<file path="config.mk">
export PLATFORM = asap7
export DESIGN_NAME = alu_sequencer
export DESIGN_NICKNAME = d
export VERILOG_FILES = /design/src/rtl/alu_sequencer.sv
export SDC_FILE = /design/constraint.sdc
export NUM_CORES = 1
export LEC_CHECK = 0
export ABC_CLOCK_PERIOD_IN_PS = 920
export BUFFER_PORTS_ARGS = -buffer_cell BUFx2_ASAP7_75t_R
export CAP_MARGIN = 20
export CORE_UTILIZATION = 48
export CORNER = WC
export DETAILED_ROUTE_END_ITERATION = 8
export GPL_TIMING_DRIVEN = 0
export PLACE_DENSITY = 0.92
export SLEW_MARGIN = 20
export SYNTH_ARGS = -nofsm -noshare
export SYNTH_HDL_FRONTEND = slang
export SYNTH_SLANG_ARGS = --single-unit
</file>
<file path="constraint.sdc">
# times in ps, capacitances in fF
create_clock -name clk -period 920 [get_ports clk]
set_input_delay 46 -clock clk [delete_from_list [all_inputs] [get_ports clk]]
set_output_delay 46 -clock clk [all_outputs]
set_load 10 [all_outputs]
</file>
<file path="src/rtl/alu_sequencer.sv">
// Shares one external combinational ALU between two requesters: round-robin grant,
// registered operands, multi-cycle multiply hold, valid/ready response and Z/N flags.
module alu_sequencer #(
    parameter int MUL_CYCLES = 3
) (
    input  logic        clk,
    input  logic        rst,
    input  logic        req0_valid,
    output logic        req0_ready,
    input  logic [3:0]  req0_op,
    input  logic [31:0] req0_a,
    input  logic [31:0] req0_b,
    input  logic        req0_set,
    input  logic        req1_valid,
    output logic        req1_ready,
    input  logic [3:0]  req1_op,
    input  logic [31:0] req1_a,
    input  logic [31:0] req1_b,
    input  logic        req1_set,
    output logic [31:0] alu_dat1,
    output logic [31:0] alu_dat2,
    output logic [3:0]  alu_control,
    output logic        alu_set,
    input  logic [31:0] alu_result,
    input  logic        alu_Z,
    input  logic        alu_N,
    output logic        rsp_valid,
    input  logic        rsp_ready,
    output logic        rsp_id,
    output logic [31:0] rsp_result,
    output logic        rsp_Z,
    output logic        rsp_N,
    output logic        flag_Z,
    output logic        flag_N
);

    typedef enum logic [1:0] {IDLE, EXEC, RESP} state_t;

    localparam logic [3:0] MUL_LOAD = 4'(MUL_CYCLES - 1);

    state_t      state;
    logic [3:0]  cnt;
    logic        last_grant;
    logic        cap_id;
    logic        cap_set;
    logic        grant;
    logic        grant_id;
    logic [3:0]  sel_op;
    logic [31:0] sel_a;
    logic [31:0] sel_b;
    logic        sel_set;

    // Grant decode depends only on state, valids and last_grant (never on rsp_ready).
    always_comb begin
        grant    = (state == IDLE) && (req0_valid || req1_valid);
        grant_id = (req0_valid && req1_valid) ? ~last_grant : req1_valid;
        sel_op   = grant_id ? req1_op  : req0_op;
        sel_a    = grant_id ? req1_a   : req0_a;
        sel_b    = grant_id ? req1_b   : req0_b;
        sel_set  = grant_id ? req1_set : req0_set;
    end

    assign req0_ready = grant && !grant_id;
    assign req1_ready = grant && grant_id;
    assign rsp_valid  = (state == RESP);
    assign alu_set    = (state == EXEC) && cap_set;

    always_ff @(posedge clk or posedge rst) begin
        if (rst) begin
            state       <= IDLE;
            cnt         <= 4'd0;
            last_grant  <= 1'b1;
            cap_id      <= 1'b0;
            cap_set     <= 1'b0;
            alu_dat1    <= 32'd0;
            alu_dat2    <= 32'd0;
            alu_control <= 4'd0;
            rsp_id      <= 1'b0;
            rsp_result  <= 32'd0;
            rsp_Z       <= 1'b0;
            rsp_N       <= 1'b0;
            flag_Z      <= 1'b0;
            flag_N      <= 1'b0;
        end else begin
            case (state)
                IDLE: begin
                    if (grant) begin
                        last_grant  <= grant_id;
                        cap_id      <= grant_id;
                        cap_set     <= sel_set;
                        alu_dat1    <= sel_a;
                        alu_dat2    <= sel_b;
                        alu_control <= sel_op;
                        cnt         <= (sel_op == 4'd2) ? MUL_LOAD : 4'd0;
                        state       <= EXEC;
                    end
                end
                EXEC: begin
                    if (cnt != 4'd0) begin
                        cnt <= cnt - 4'd1;
                    end else begin
                        rsp_id     <= cap_id;
                        rsp_result <= alu_result;
                        rsp_Z      <= alu_Z;
                        rsp_N      <= alu_N;
                        if (cap_set) begin
                            flag_Z <= alu_Z;
                            flag_N <= alu_N;
                        end
                        state <= RESP;
                    end
                end
                RESP: begin
                    if (rsp_ready) begin
                        state <= IDLE;
                    end
                end
                default: state <= IDLE;
            endcase
        end
    end

endmodule

</file>
<file path="asap7_excerpts/config.mk">
# Some lines of asap7/config.mk
# The design's config.mk overrides what is set with ?=.
export DONT_USE_CELLS          = *x1p*_ASAP7* *xp*_ASAP7*
export DONT_USE_CELLS          += SDF* ICG*
export IO_PLACER_H             ?= M4
export IO_PLACER_V             ?= M5
export PLACE_DENSITY ?= 0.60
export MIN_ROUTING_LAYER       ?= M2
export MIN_CLK_ROUTING_LAYER   ?= M4
export MAX_ROUTING_LAYER       ?= M7
</file>
<file path="asap7_excerpts/tech.lef">
# Some lines of asap7/lef/asap7_tech_1x_201209.lef
LAYER M2
  TYPE ROUTING ;
  DIRECTION HORIZONTAL ;
  WIDTH 0.018 ;
  PITCH 0.045 0.036 ;
END M2
LAYER M3
  TYPE ROUTING ;
  DIRECTION VERTICAL ;
  PITCH 0.036 ;
  WIDTH 0.018 ;
END M3
LAYER M4
  TYPE ROUTING ;
  DIRECTION HORIZONTAL ;
  PITCH 0.048 ;
  WIDTH 0.024 ;
END M4
LAYER M5
  TYPE ROUTING ;
  DIRECTION VERTICAL ;
  PITCH 0.048 ;
  WIDTH 0.024 ;
END M5
LAYER M6
  TYPE ROUTING ;
  DIRECTION HORIZONTAL ;
  PITCH 0.064 ;
  WIDTH 0.032 ;
END M6
LAYER M7
  TYPE ROUTING ;
  DIRECTION VERTICAL ;
  PITCH 0.064 ;
  WIDTH 0.032 ;
  TYPE ROUTING ;
  DIRECTION VERTICAL ;
END M7
# Some lines of asap7/lef/asap7sc7p5t_28_R_1x_220121a.lef
SITE asap7sc7p5t
  CLASS CORE ;
  SIZE 0.054 BY 0.270 ;
END asap7sc7p5t
</file>
<file path="asap7_excerpts/setRC.tcl">
# Some lines of asap7/setRC.tcl
# Resistance in kohm and capacitance in fF, per um of wire. Final timing uses extracted values instead.
set_layer_rc -layer M2 -resistance 4.62311E-02 -capacitance 1.84542E-01
set_layer_rc -layer M3 -resistance 3.63251E-02 -capacitance 1.53955E-01
set_layer_rc -layer M4 -resistance 2.03083E-02 -capacitance 1.89434E-01
set_layer_rc -layer M5 -resistance 1.93005E-02 -capacitance 1.71593E-01
set_layer_rc -layer M6 -resistance 1.18619E-02 -capacitance 1.76146E-01
set_layer_rc -layer M7 -resistance 1.25311E-02 -capacitance 1.47030E-01
set_wire_rc -signal -resistance 3.23151E-02 -capacitance 1.73323E-01
set_wire_rc -clock -resistance 5.13971E-02 -capacitance 1.44549E-01
</file>
<file path="asap7_excerpts/cells.lib">
/* Excerpt of the cell library that the flow read, with its values unchanged. Cells: for some kinds
   of gate, the type with the most instances after synthesis. It also covers part of the worst setup
   path after synthesis. Some of that path's arcs have their delay table, in full. Further tables
   are examples, with their first few index points only. Units and nominal conditions, the same in
   each file, are given once. Other cells, attributes and tables are omitted. */
/* asap7/lib/NLDM/asap7sc7p5t_AO_RVT_SS_nldm_211120.lib.gz */
library (asap7sc7p5t_AO_RVT_SS_nldm_211120) {
  delay_model : table_lookup;
  capacitive_load_unit (1,ff);
  leakage_power_unit : "1pW";
  time_unit : "1ps";
  voltage_unit : "1V";
  nom_temperature : 100;
  nom_voltage : 0.63;
  operating_conditions (PVT_0P63V_100C) {
    process : 1;
    temperature : 100;
    voltage : 0.63;
  }
  power_lut_template (power_template_7x7_x1) {
    variable_1 : input_transition_time;
    variable_2 : total_output_net_capacitance;
  }
  cell (AO21x1_ASAP7_75t_R) {
    area : 0.08748;
    leakage_power () {
      value : 1595.57;
    }
    pin (Y) {
      direction : output;
      function : "(A1 * A2) + (B)";
      max_capacitance : 46.08;
      internal_power () {
        related_pin : "B";
        when : "(!A1 * !A2)";
        rise_power (power_template_7x7_x1) {
          index_1 ("5, 10, 20");
          index_2 ("0.72, 1.44, 2.88");
          values ( \
            "0.0825674, 0.085276, 0.087346", \
            "0.0801757, 0.0829891, 0.0852547", \
            "0.0757783, 0.0782676, 0.0810863" \
          );
        }
      }
    }
    pin (A1) {
      direction : input;
      capacitance : 0.514506;
    }
    pin (A2) {
      direction : input;
      capacitance : 0.528252;
    }
    pin (B) {
      direction : input;
      capacitance : 0.529141;
    }
  }
}
/* asap7/lib/NLDM/asap7sc7p5t_INVBUF_RVT_SS_nldm_220122.lib.gz */
library (asap7sc7p5t_INVBUF_RVT_SS_nldm_211120) {
  lu_table_template (delay_template_7x7_x1) {
    variable_1 : input_net_transition;
    variable_2 : total_output_net_capacitance;
  }
  cell (BUFx2_ASAP7_75t_R) {
    area : 0.0729;
    pin (Y) {
      direction : output;
      function : "A";
      max_capacitance : 92.16;
      timing () {
        related_pin : "A";
        timing_sense : positive_unate;
        timing_type : combinational;
        cell_rise (delay_template_7x7_x1) {
          index_1 ("5, 10, 20, 40, 80, 160, 320");
          index_2 ("1.44, 2.88, 5.76, 11.52, 23.04, 46.08, 92.16");
          values ( \
            "24.4071, 29.7048, 39.3654, 58.0474, 95.0163, 168.819, 316.285", \
            "26.3042, 31.6256, 41.1868, 59.9505, 96.839, 170.67, 318.201", \
            "29.897, 35.1704, 44.8399, 63.53, 100.531, 174.337, 321.807", \
            "36.702, 41.9959, 51.6744, 70.2806, 107.291, 181.112, 328.579", \
            "46.8935, 52.3365, 62.1418, 80.8792, 117.768, 191.583, 339.081", \
            "60.9308, 66.7068, 76.5867, 95.437, 132.318, 205.994, 353.48", \
            "79.8397, 86.3696, 96.8407, 115.442, 152.355, 226.391, 373.977" \
          );
        }
      }
    }
    pin (A) {
      direction : input;
      capacitance : 0.5065;
    }
  }
  cell (INVx1_ASAP7_75t_R) {
    area : 0.04374;
    leakage_power () {
      value : 707.158;
    }
    pin (Y) {
      direction : output;
      function : "!A";
      max_capacitance : 46.08;
    }
    pin (A) {
      direction : input;
      capacitance : 0.578766;
    }
  }
}
/* asap7/lib/NLDM/asap7sc7p5t_OA_RVT_SS_nldm_211120.lib.gz */
library (asap7sc7p5t_OA_RVT_SS_nldm_211120) {
  cell (OA21x2_ASAP7_75t_R) {
    area : 0.10206;
    leakage_power () {
      value : 2495.68;
    }
    pin (Y) {
      direction : output;
      function : "(A1 * B) + (A2 * B)";
      max_capacitance : 92.16;
    }
    pin (A1) {
      direction : input;
      capacitance : 0.513005;
    }
    pin (A2) {
      direction : input;
      capacitance : 0.542924;
    }
    pin (B) {
      direction : input;
      capacitance : 0.531608;
    }
  }
}
/* asap7/lib/NLDM/asap7sc7p5t_SEQ_RVT_SS_nldm_220123.lib */
library (asap7sc7p5t_SEQ_RVT_SS_nldm_220123) {
  power_lut_template (passive_power_template_7x1) {
    variable_1 : input_transition_time;
  }
  cell (DFFASRHQNx1_ASAP7_75t_R) {
    area : 0.37908;
    leakage_power () {
      value : 4004.39;
    }
    pin (QN) {
      direction : output;
      function : "IQN";
      max_capacitance : 46.08;
    }
    pin (CLK) {
      direction : input;
      capacitance : 0.433982;
      internal_power () {
        when : "(!D * !RESETN * !SETN * !QN)";
        rise_power (passive_power_template_7x1) {
          index_1 ("5, 10, 20");
          values ( \
            "0.212268, 0.210696, 0.208206" \
          );
        }
      }
    }
    pin (D) {
      direction : input;
      capacitance : 0.527811;
    }
    pin (RESETN) {
      direction : input;
      capacitance : 0.704025;
    }
    pin (SETN) {
      direction : input;
      capacitance : 1.02641;
    }
    ff (IQN,IQNN) {
      clear : "!SETN";
      clocked_on : "CLK";
      next_state : "!D";
      preset : "!RESETN";
    }
  }
}
/* asap7/lib/NLDM/asap7sc7p5t_SIMPLE_RVT_SS_nldm_211120.lib.gz */
library (asap7sc7p5t_SIMPLE_RVT_SS_nldm_211120) {
  lu_table_template (delay_template_7x7_x1) {
    variable_1 : input_net_transition;
    variable_2 : total_output_net_capacitance;
  }
  cell (NAND2x1_ASAP7_75t_R) {
    area : 0.08748;
    pin (Y) {
      direction : output;
      function : "(!A) + (!B)";
      max_capacitance : 46.08;
      timing () {
        related_pin : "B";
        timing_sense : negative_unate;
        timing_type : combinational;
        cell_rise (delay_template_7x7_x1) {
          index_1 ("5, 10, 20, 40, 80, 160, 320");
          index_2 ("0.72, 1.44, 2.88, 5.76, 11.52, 23.04, 46.08");
          values ( \
            "12.3744, 17.2705, 26.6898, 45.2205, 82.0822, 155.694, 302.851", \
            "13.9611, 18.9133, 28.3629, 46.9443, 83.8282, 157.491, 304.64", \
            "17.548, 22.3197, 31.8669, 50.5575, 87.4359, 161.049, 308.168", \
            "23.1055, 29.3877, 39.2225, 57.8283, 94.6082, 168.332, 315.63", \
            "30.7731, 39.3122, 52.6255, 72.7843, 109.539, 182.741, 330.503", \
            "41.2719, 53.0757, 71.5333, 99.1841, 140.36, 213.306, 360.3", \
            "56.4957, 71.9807, 96.7436, 134.789, 192.036, 275.345, 422.132" \
          );
        }
      }
    }
    pin (A) {
      direction : input;
      capacitance : 0.924899;
    }
    pin (B) {
      direction : input;
      capacitance : 0.924444;
    }
  }
}
</file>
# ---- After elaboration in Yosys (flattened, before gate mapping)
# Cells that the tools add are included.
dict set report classes {
  n_mux 13
  reduce_logical 15
  addsub 1
  n_bitwise 2
  eq_ne 7
}
# operator n
set op_table {}
lappend op_table {{two-way mux 32 bit} 2}
lappend op_table {{two-way mux 4 bit} 3}
lappend op_table {{AND reduction 3 bit} 3}
lappend op_table {{two-way mux 2 bit} 4}
lappend op_table {{one-hot mux 4 bit (2 select lines)} 1}
lappend op_table {{one-hot mux 2 bit (3 select lines)} 1}
lappend op_table {{logical AND 1 bit} 5}
lappend op_table {{== test 4 x 2 -> 1 bit, second input constant} 1}
lappend op_table {{inequality test 2 x 1 -> 1 bit, second input constant} 2}
lappend op_table {{inequality test 2 bit, second input constant} 2}
lappend op_table {{AND reduction 2 bit} 2}
lappend op_table {{nonzero test 4 bit} 1}
lappend op_table {{subtractor 4 x 1 -> 4 bit, second input constant} 1}
lappend op_table {{== test 2 x 1 -> 1 bit, second input constant} 1}
lappend op_table {{== test 2 bit, second input constant} 1}
lappend op_table {{zero test 2 bit} 1}
lappend op_table {{two-way mux 1 bit} 2}
lappend op_table {{inverter 1 bit} 2}
lappend op_table {{nonzero test 2 bit} 1}
lappend op_table {{zero test 1 bit} 1}
lappend op_table {{logical OR 1 bit} 1}
dict set report word_totals {
  inputBits 177
  word_cells 52
  ff_bits 114
}

# ---- Depth between registers and ports, before layout
dict set report depth {
  ltp_word 7
  depth_mapped 7
}

# ---- Worst setup path after synthesis
# Ideal clock, no wire load.
dict set report synth_path {
  path_kind {reg-to-reg}
  start {register cnt[0]}
  end {register rsp_N}
  setup_ps 34.1
  path_stages_with_launch 7
  arrival_time_ps 352.5
  path_buffers 2
  t_required_ps 885.9
  path_slack_ps 533.4
  cell_sequence {DFFASRHQNx1 AND2x4 AND3x4 NAND2x1 BUFx2 BUFx2 OA21x2}
}
dict set report synth_via {
  elab_chain_cells 3
}
# element line_no
set synth_rtl {}
lappend synth_rtl {{start: declaration} 42} ;# logic [3:0] cnt;
lappend synth_rtl {{start signal: assignment} 94} ;# cnt <= (sel_op == 4'd2) ? MUL_LOAD : 4'd0;
lappend synth_rtl {{start signal: assignment} 100} ;# cnt <= cnt - 4'd1;
lappend synth_rtl {{nonzero test 4 bit} 99} ;# if (cnt != 4'd0) begin
lappend synth_rtl {{inverter 1 bit (no line)} --}
lappend synth_rtl {{AND reduction 2 bit (no line)} --}
lappend synth_rtl {{end signal: assignment} 105} ;# rsp_N <= alu_N;
lappend synth_rtl {{end: declaration} 32} ;# output logic rsp_N,
# No other way between the ends.
# A chain may end at the register's enable or synchronous reset.

# ---- Worst setup path in the final report
dict set report layout_path {
  start {register last_grant}
  end {output req0_ready}
}
dict set report layout_via {
  elab_chain_cells 4
}
# element line_no
set layout_rtl {}
lappend layout_rtl {{start: declaration} 43} ;# logic last_grant;
lappend layout_rtl {{start signal: assignment} 88} ;# last_grant <= grant_id;
lappend layout_rtl {{inverter 1 bit} 56} ;# grant_id = (req0_valid && req1_valid) ? ~last_grant : req1_valid;
lappend layout_rtl {{two-way mux 1 bit} 56}
lappend layout_rtl {{zero test 1 bit} 63} ;# assign req0_ready = grant && !grant_id;
lappend layout_rtl {{logical AND 1 bit} 63}
lappend layout_rtl {{end: declaration} 9} ;# output logic req0_ready,
# No other way between the ends.

# ---- The excerpt's cells in the synthesized netlist
# cell_type n total_area_um2
set synth_cell_usage {}
lappend synth_cell_usage {INVx1 116 5.074}
lappend synth_cell_usage {DFFASRHQNx1 114 43.215}
lappend synth_cell_usage {AO21x1 105 9.185}
lappend synth_cell_usage {OA21x2 42 4.287}
lappend synth_cell_usage {BUFx2 37 2.697}
lappend synth_cell_usage {NAND2x1 5 0.437}
lappend synth_cell_usage {{other types (20)} 106 12.072}
lappend synth_cell_usage {{all cells} 525 76.968}

# ---- Worst setup path after synthesis, arc by arc
# Ideal clock, no wire load.
dict set report synth_path_start {
  path_kind {reg-to-reg}
  launch_clock_arrival_ps 0.0
}
# cell_type pins edges in_slew_ps load_fF arc_delay_ps
set synth_path_arcs {}
lappend synth_path_arcs {DFFASRHQNx1 {CLK to QN} {rise to fall} 0.0 3.32 105.2}
lappend synth_path_arcs {AND2x4 {A to Y} {fall to fall} 64.2 2.16 47.1}
lappend synth_path_arcs {AND3x4 {C to Y} {fall to fall} 15.1 2.04 43.1}
lappend synth_path_arcs {NAND2x1 {B to Y} {fall to rise} 17.4 0.99 18.4}
lappend synth_path_arcs {BUFx2 {A to Y} {rise to rise} 26.9 5.98 47.9}
lappend synth_path_arcs {BUFx2 {A to Y} {rise to rise} 47.9 5.43 52.6}
lappend synth_path_arcs {OA21x2 {A2 to Y} {rise to rise} 44.5 0.53 38.2}
dict set report synth_capture {
  arrival_time_ps 352.5
  t_required_ps 885.9
  path_slack_ps 533.4
}

==> impl_metrics.toml <==
[clock_network]
cts_buffers = 17
cts_root_buf = "BUFx4"
clock_latency_ps = 121
clk_pin_slew_worst_paths_ps = 21
cts_setup_buffers = 0
h-tree-depth = 4
cts.sinks = 114
cts_buffer_depth = 2
cts_tree = "built"

[worst_setup_path]
reg2reg_to = "rsp_result[25]$_DFFE_PP0P_"
cp.depth = 4
critPathMostFrequentCell = "BUFx2"
worstSetupStartpointType = "flip-flop"
cp_num_buf_inv = 2
path_cells = "OAI21x1, BUFx2, AND2x2, BUFx2"
r2r_slack_ps = 486
cp_max_fo = 10
critPathKind = "flip-flop to output port"
critPathCapture = "req0_ready"
end_kind = "output port"
crit_start = "last_grant$_DFFE_PP1P_"
slowest_stage = "DFFASRHQNx1"
r2r_cells = 6
critical_path_arrival_ps = 489
r2r_start = "cnt[0]$_DFFE_PP0P_"
cp.required_ps = 874
slowest_delay_ps = 110
critical-path-top-delay-family = "buffers and inverters"

[finish]
fillerInstances = 591
finalNetCount = 1330
finish.instance_area_um2 = 127
diodes = 0
drive_gt1_frac = 0.537
seq_area_um2 = 43.2
area_growth_pct = 65.0
multi_input_area_um2 = 25.5

[sta]
hold_viol_final = 0
final.setup.tns_ps = 0
min_period_ps = 535
maxSlewViolCount = 0
skew_ps = 7.47
post-route-period-util = 0.581
max_freq_mhz = 1870
rsz0062_at_grt = "no"
finalSetupViolations = 0
tightest_slew_ps = 148
slew_headroom = 0.539

[power]
p_leak_nw = 1300
peakVddDrop_mv = 2.27
powerDensity_nw_per_um2 = 7350

[route]
drcViolationCount = 0
routed.top_layer = "M7"
drt_wl_total_um = 2730
drt-m2-wl_um = 738
ant_nets = 0
drt-initial-drc-count = 233
wl_m4_um = 495
wl_per_cell_um = 2.17
vias = 8382
drt_pass1_iterations = 4
vias_per_cell = 6.66
m3_length_um = 1310

[synthesis]
yosysWarnings = 1
netlist_instances = 525
synthArstFlopShare = 1.00
ys_seq_area_frac = 0.561
yosys.cell_types.count = 26
post-synth-top-area-fraction = 0.561
syn_area_um2 = 77.0
synth.avg_cell_area_um2 = 0.147
synthTopCellsByCount = "116 x INVx1, 114 x DFFASRHQNx1, 105 x AO21x1, 65 x AO32x1, 42 x OA21x2"
synth_top_area_cell = "DFFASRHQNx1"
synthTopCellsByArea = "DFFASRHQNx1 56%, AO21x1 12%, AO32x1 9.9%"
ys_ff_latch = 114
synth.most_common_cell = "INVx1"
synthFlopType = "DFFASRHQNx1"

[hold_path]
hold_path.class = "input port to async pin"

[flow_run]
cap_violations = 0

[die]
core_um2 = 157
fp.dieH_um = 14.7
fp-row-count = 46
initial_utilization = 0.490
die_x_um = 14.7
die_area_um2 = 215
pin_count = 286

[global_routing]
grt.overflow.total = 0
grt_start_max_net_pins = 33
grt_use_total = 0.153
grt_pass1_vias = 8097
grt_pass1_wl_um = 4110

[placed_design]
dpl.hpwl_um = 1680
portBuffers = 285
gp_congestion = 0.599
dpl_cell_area_um2 = 106

[outcome]
status = "finished, final reports clean"
-- report_power, final --
group          internal (W)  total [W]  switching, W  leakage [nW]
Sequential         0.000203   0.000226     0.0000225           281
Clock             0.0000896   0.000138     0.0000483           109
Combinational      0.000195   0.000570      0.000374           905
Total              0.000488   0.000934      0.000445          1300
-- sequential cells by signal, summed over array words and instances, names as in the netlist --
signal,count
state,2
alu_dat1,32
rsp_id,1
rsp_result,32
last_grant,1
rsp_Z,1
flag_Z,1
cap_set,1
cnt,4
flag_N,1
rsp_N,1
alu_dat2,32
cap_id,1
alu_control,4
-- worst register-to-register path: cells and delay by family, from the launching register on --
family | cells | stage delay [ps]
buf+inv | 2 | 119
flops | 1 | 118
simple gates | 3 | 117
compound gates | 1 | 45
-- cells by family (layout without fill, tap and decap cells) --
logic type | count (synthesis) | in the layout | synth area share
AOI/OAI and AO/OA | 225 | 225 | 0.295
xor gates and xnor gates | 1 | 1 | 0.00208
buffers and inverters | 157 | 685 | 0.107
DFF | 114 | 114 | 0.561
other | 1 | 114 | 0.000568
and+or+nand+nor | 27 | 27 | 0.0341
-- cell type report --
class / count / share of cell area
sequential: 114 / 0.340
inverter: 116 / 0.0403
timing repair buffer: 496 / 0.291
clock inverter: 5 / 0.00321
clock buffer: 27 / 0.0398
buffer: 41 / 0.0247
tie: 114 / 0.0393
multi-input combinational: 253 / 0.201
tap: 92 / 0.0211
-- per-layer routing --
layer | GRT usage | up-vias
M7 | 0.00161 | -
M6 | 0.000301 | 4
M5 | 0.0617 | 6
M4 | 0.0750 | 186
M3 | 0.309 | 996
M2 | 0.309 | 4248
M1 | - | 2942
-- worst min path at each step --
stage                                  to                       start  slack (ps)
6_report       rsp_result[21]$_DFFE_PP0P_                         rst           5
5_1_grt        rsp_result[19]$_DFFE_PP0P_                         rst           2
4_1_cts        rsp_result[21]$_DFFE_PP0P_                         rst           2
3_5_place_dp   rsp_result[21]$_DFFE_PP0P_                         rst          82
3_3_place_gp   alu_control[0]$_DFFE_PP0P_  alu_control[0]$_DFFE_PP0P_          84
2_1_floorplan  rsp_result[25]$_DFFE_PP0P_              alu_result[25]          61
-- stage by stage --
stage	setup WS [ps]	utilization	total power, W	instances	hold WS (ps)
floorplan	180	-	0.000649	638	60.8
global placement	-15.4	0.671	0.000748	1015	84.2
detailed placement	505	0.678	0.000753	1018	82.0
CTS	387	0.809	0.000920	1258	2.01
global route	374	0.809	0.000954	1258	1.74
finish	385	0.809	0.000934	1258	4.58
-- what timing repair did --
item                                    4_1_cts  5_1_grt
hold buffers                                208        0
resized for setup                             0        0
endpoints found under the hold margin       131        0
endpoints found under the setup margin        0        0
-- layout by cell type (no fill, tap or decap), drive strengths merged --
cell,instances
AND2,7
AND3,2
AND4,2
AO21,105
AO221,1
AO222,1
AO32,65
AOI21,2
AOI211,1
BUF,564
DFFASRHQN,114
INV,121
NAND2,5
NOR2,8
OA21,42
OA211,3
OAI21,5
OR2,1
OR3,2
TIEHI,114
XNOR2,1
(Power assumes the default switching activity.)
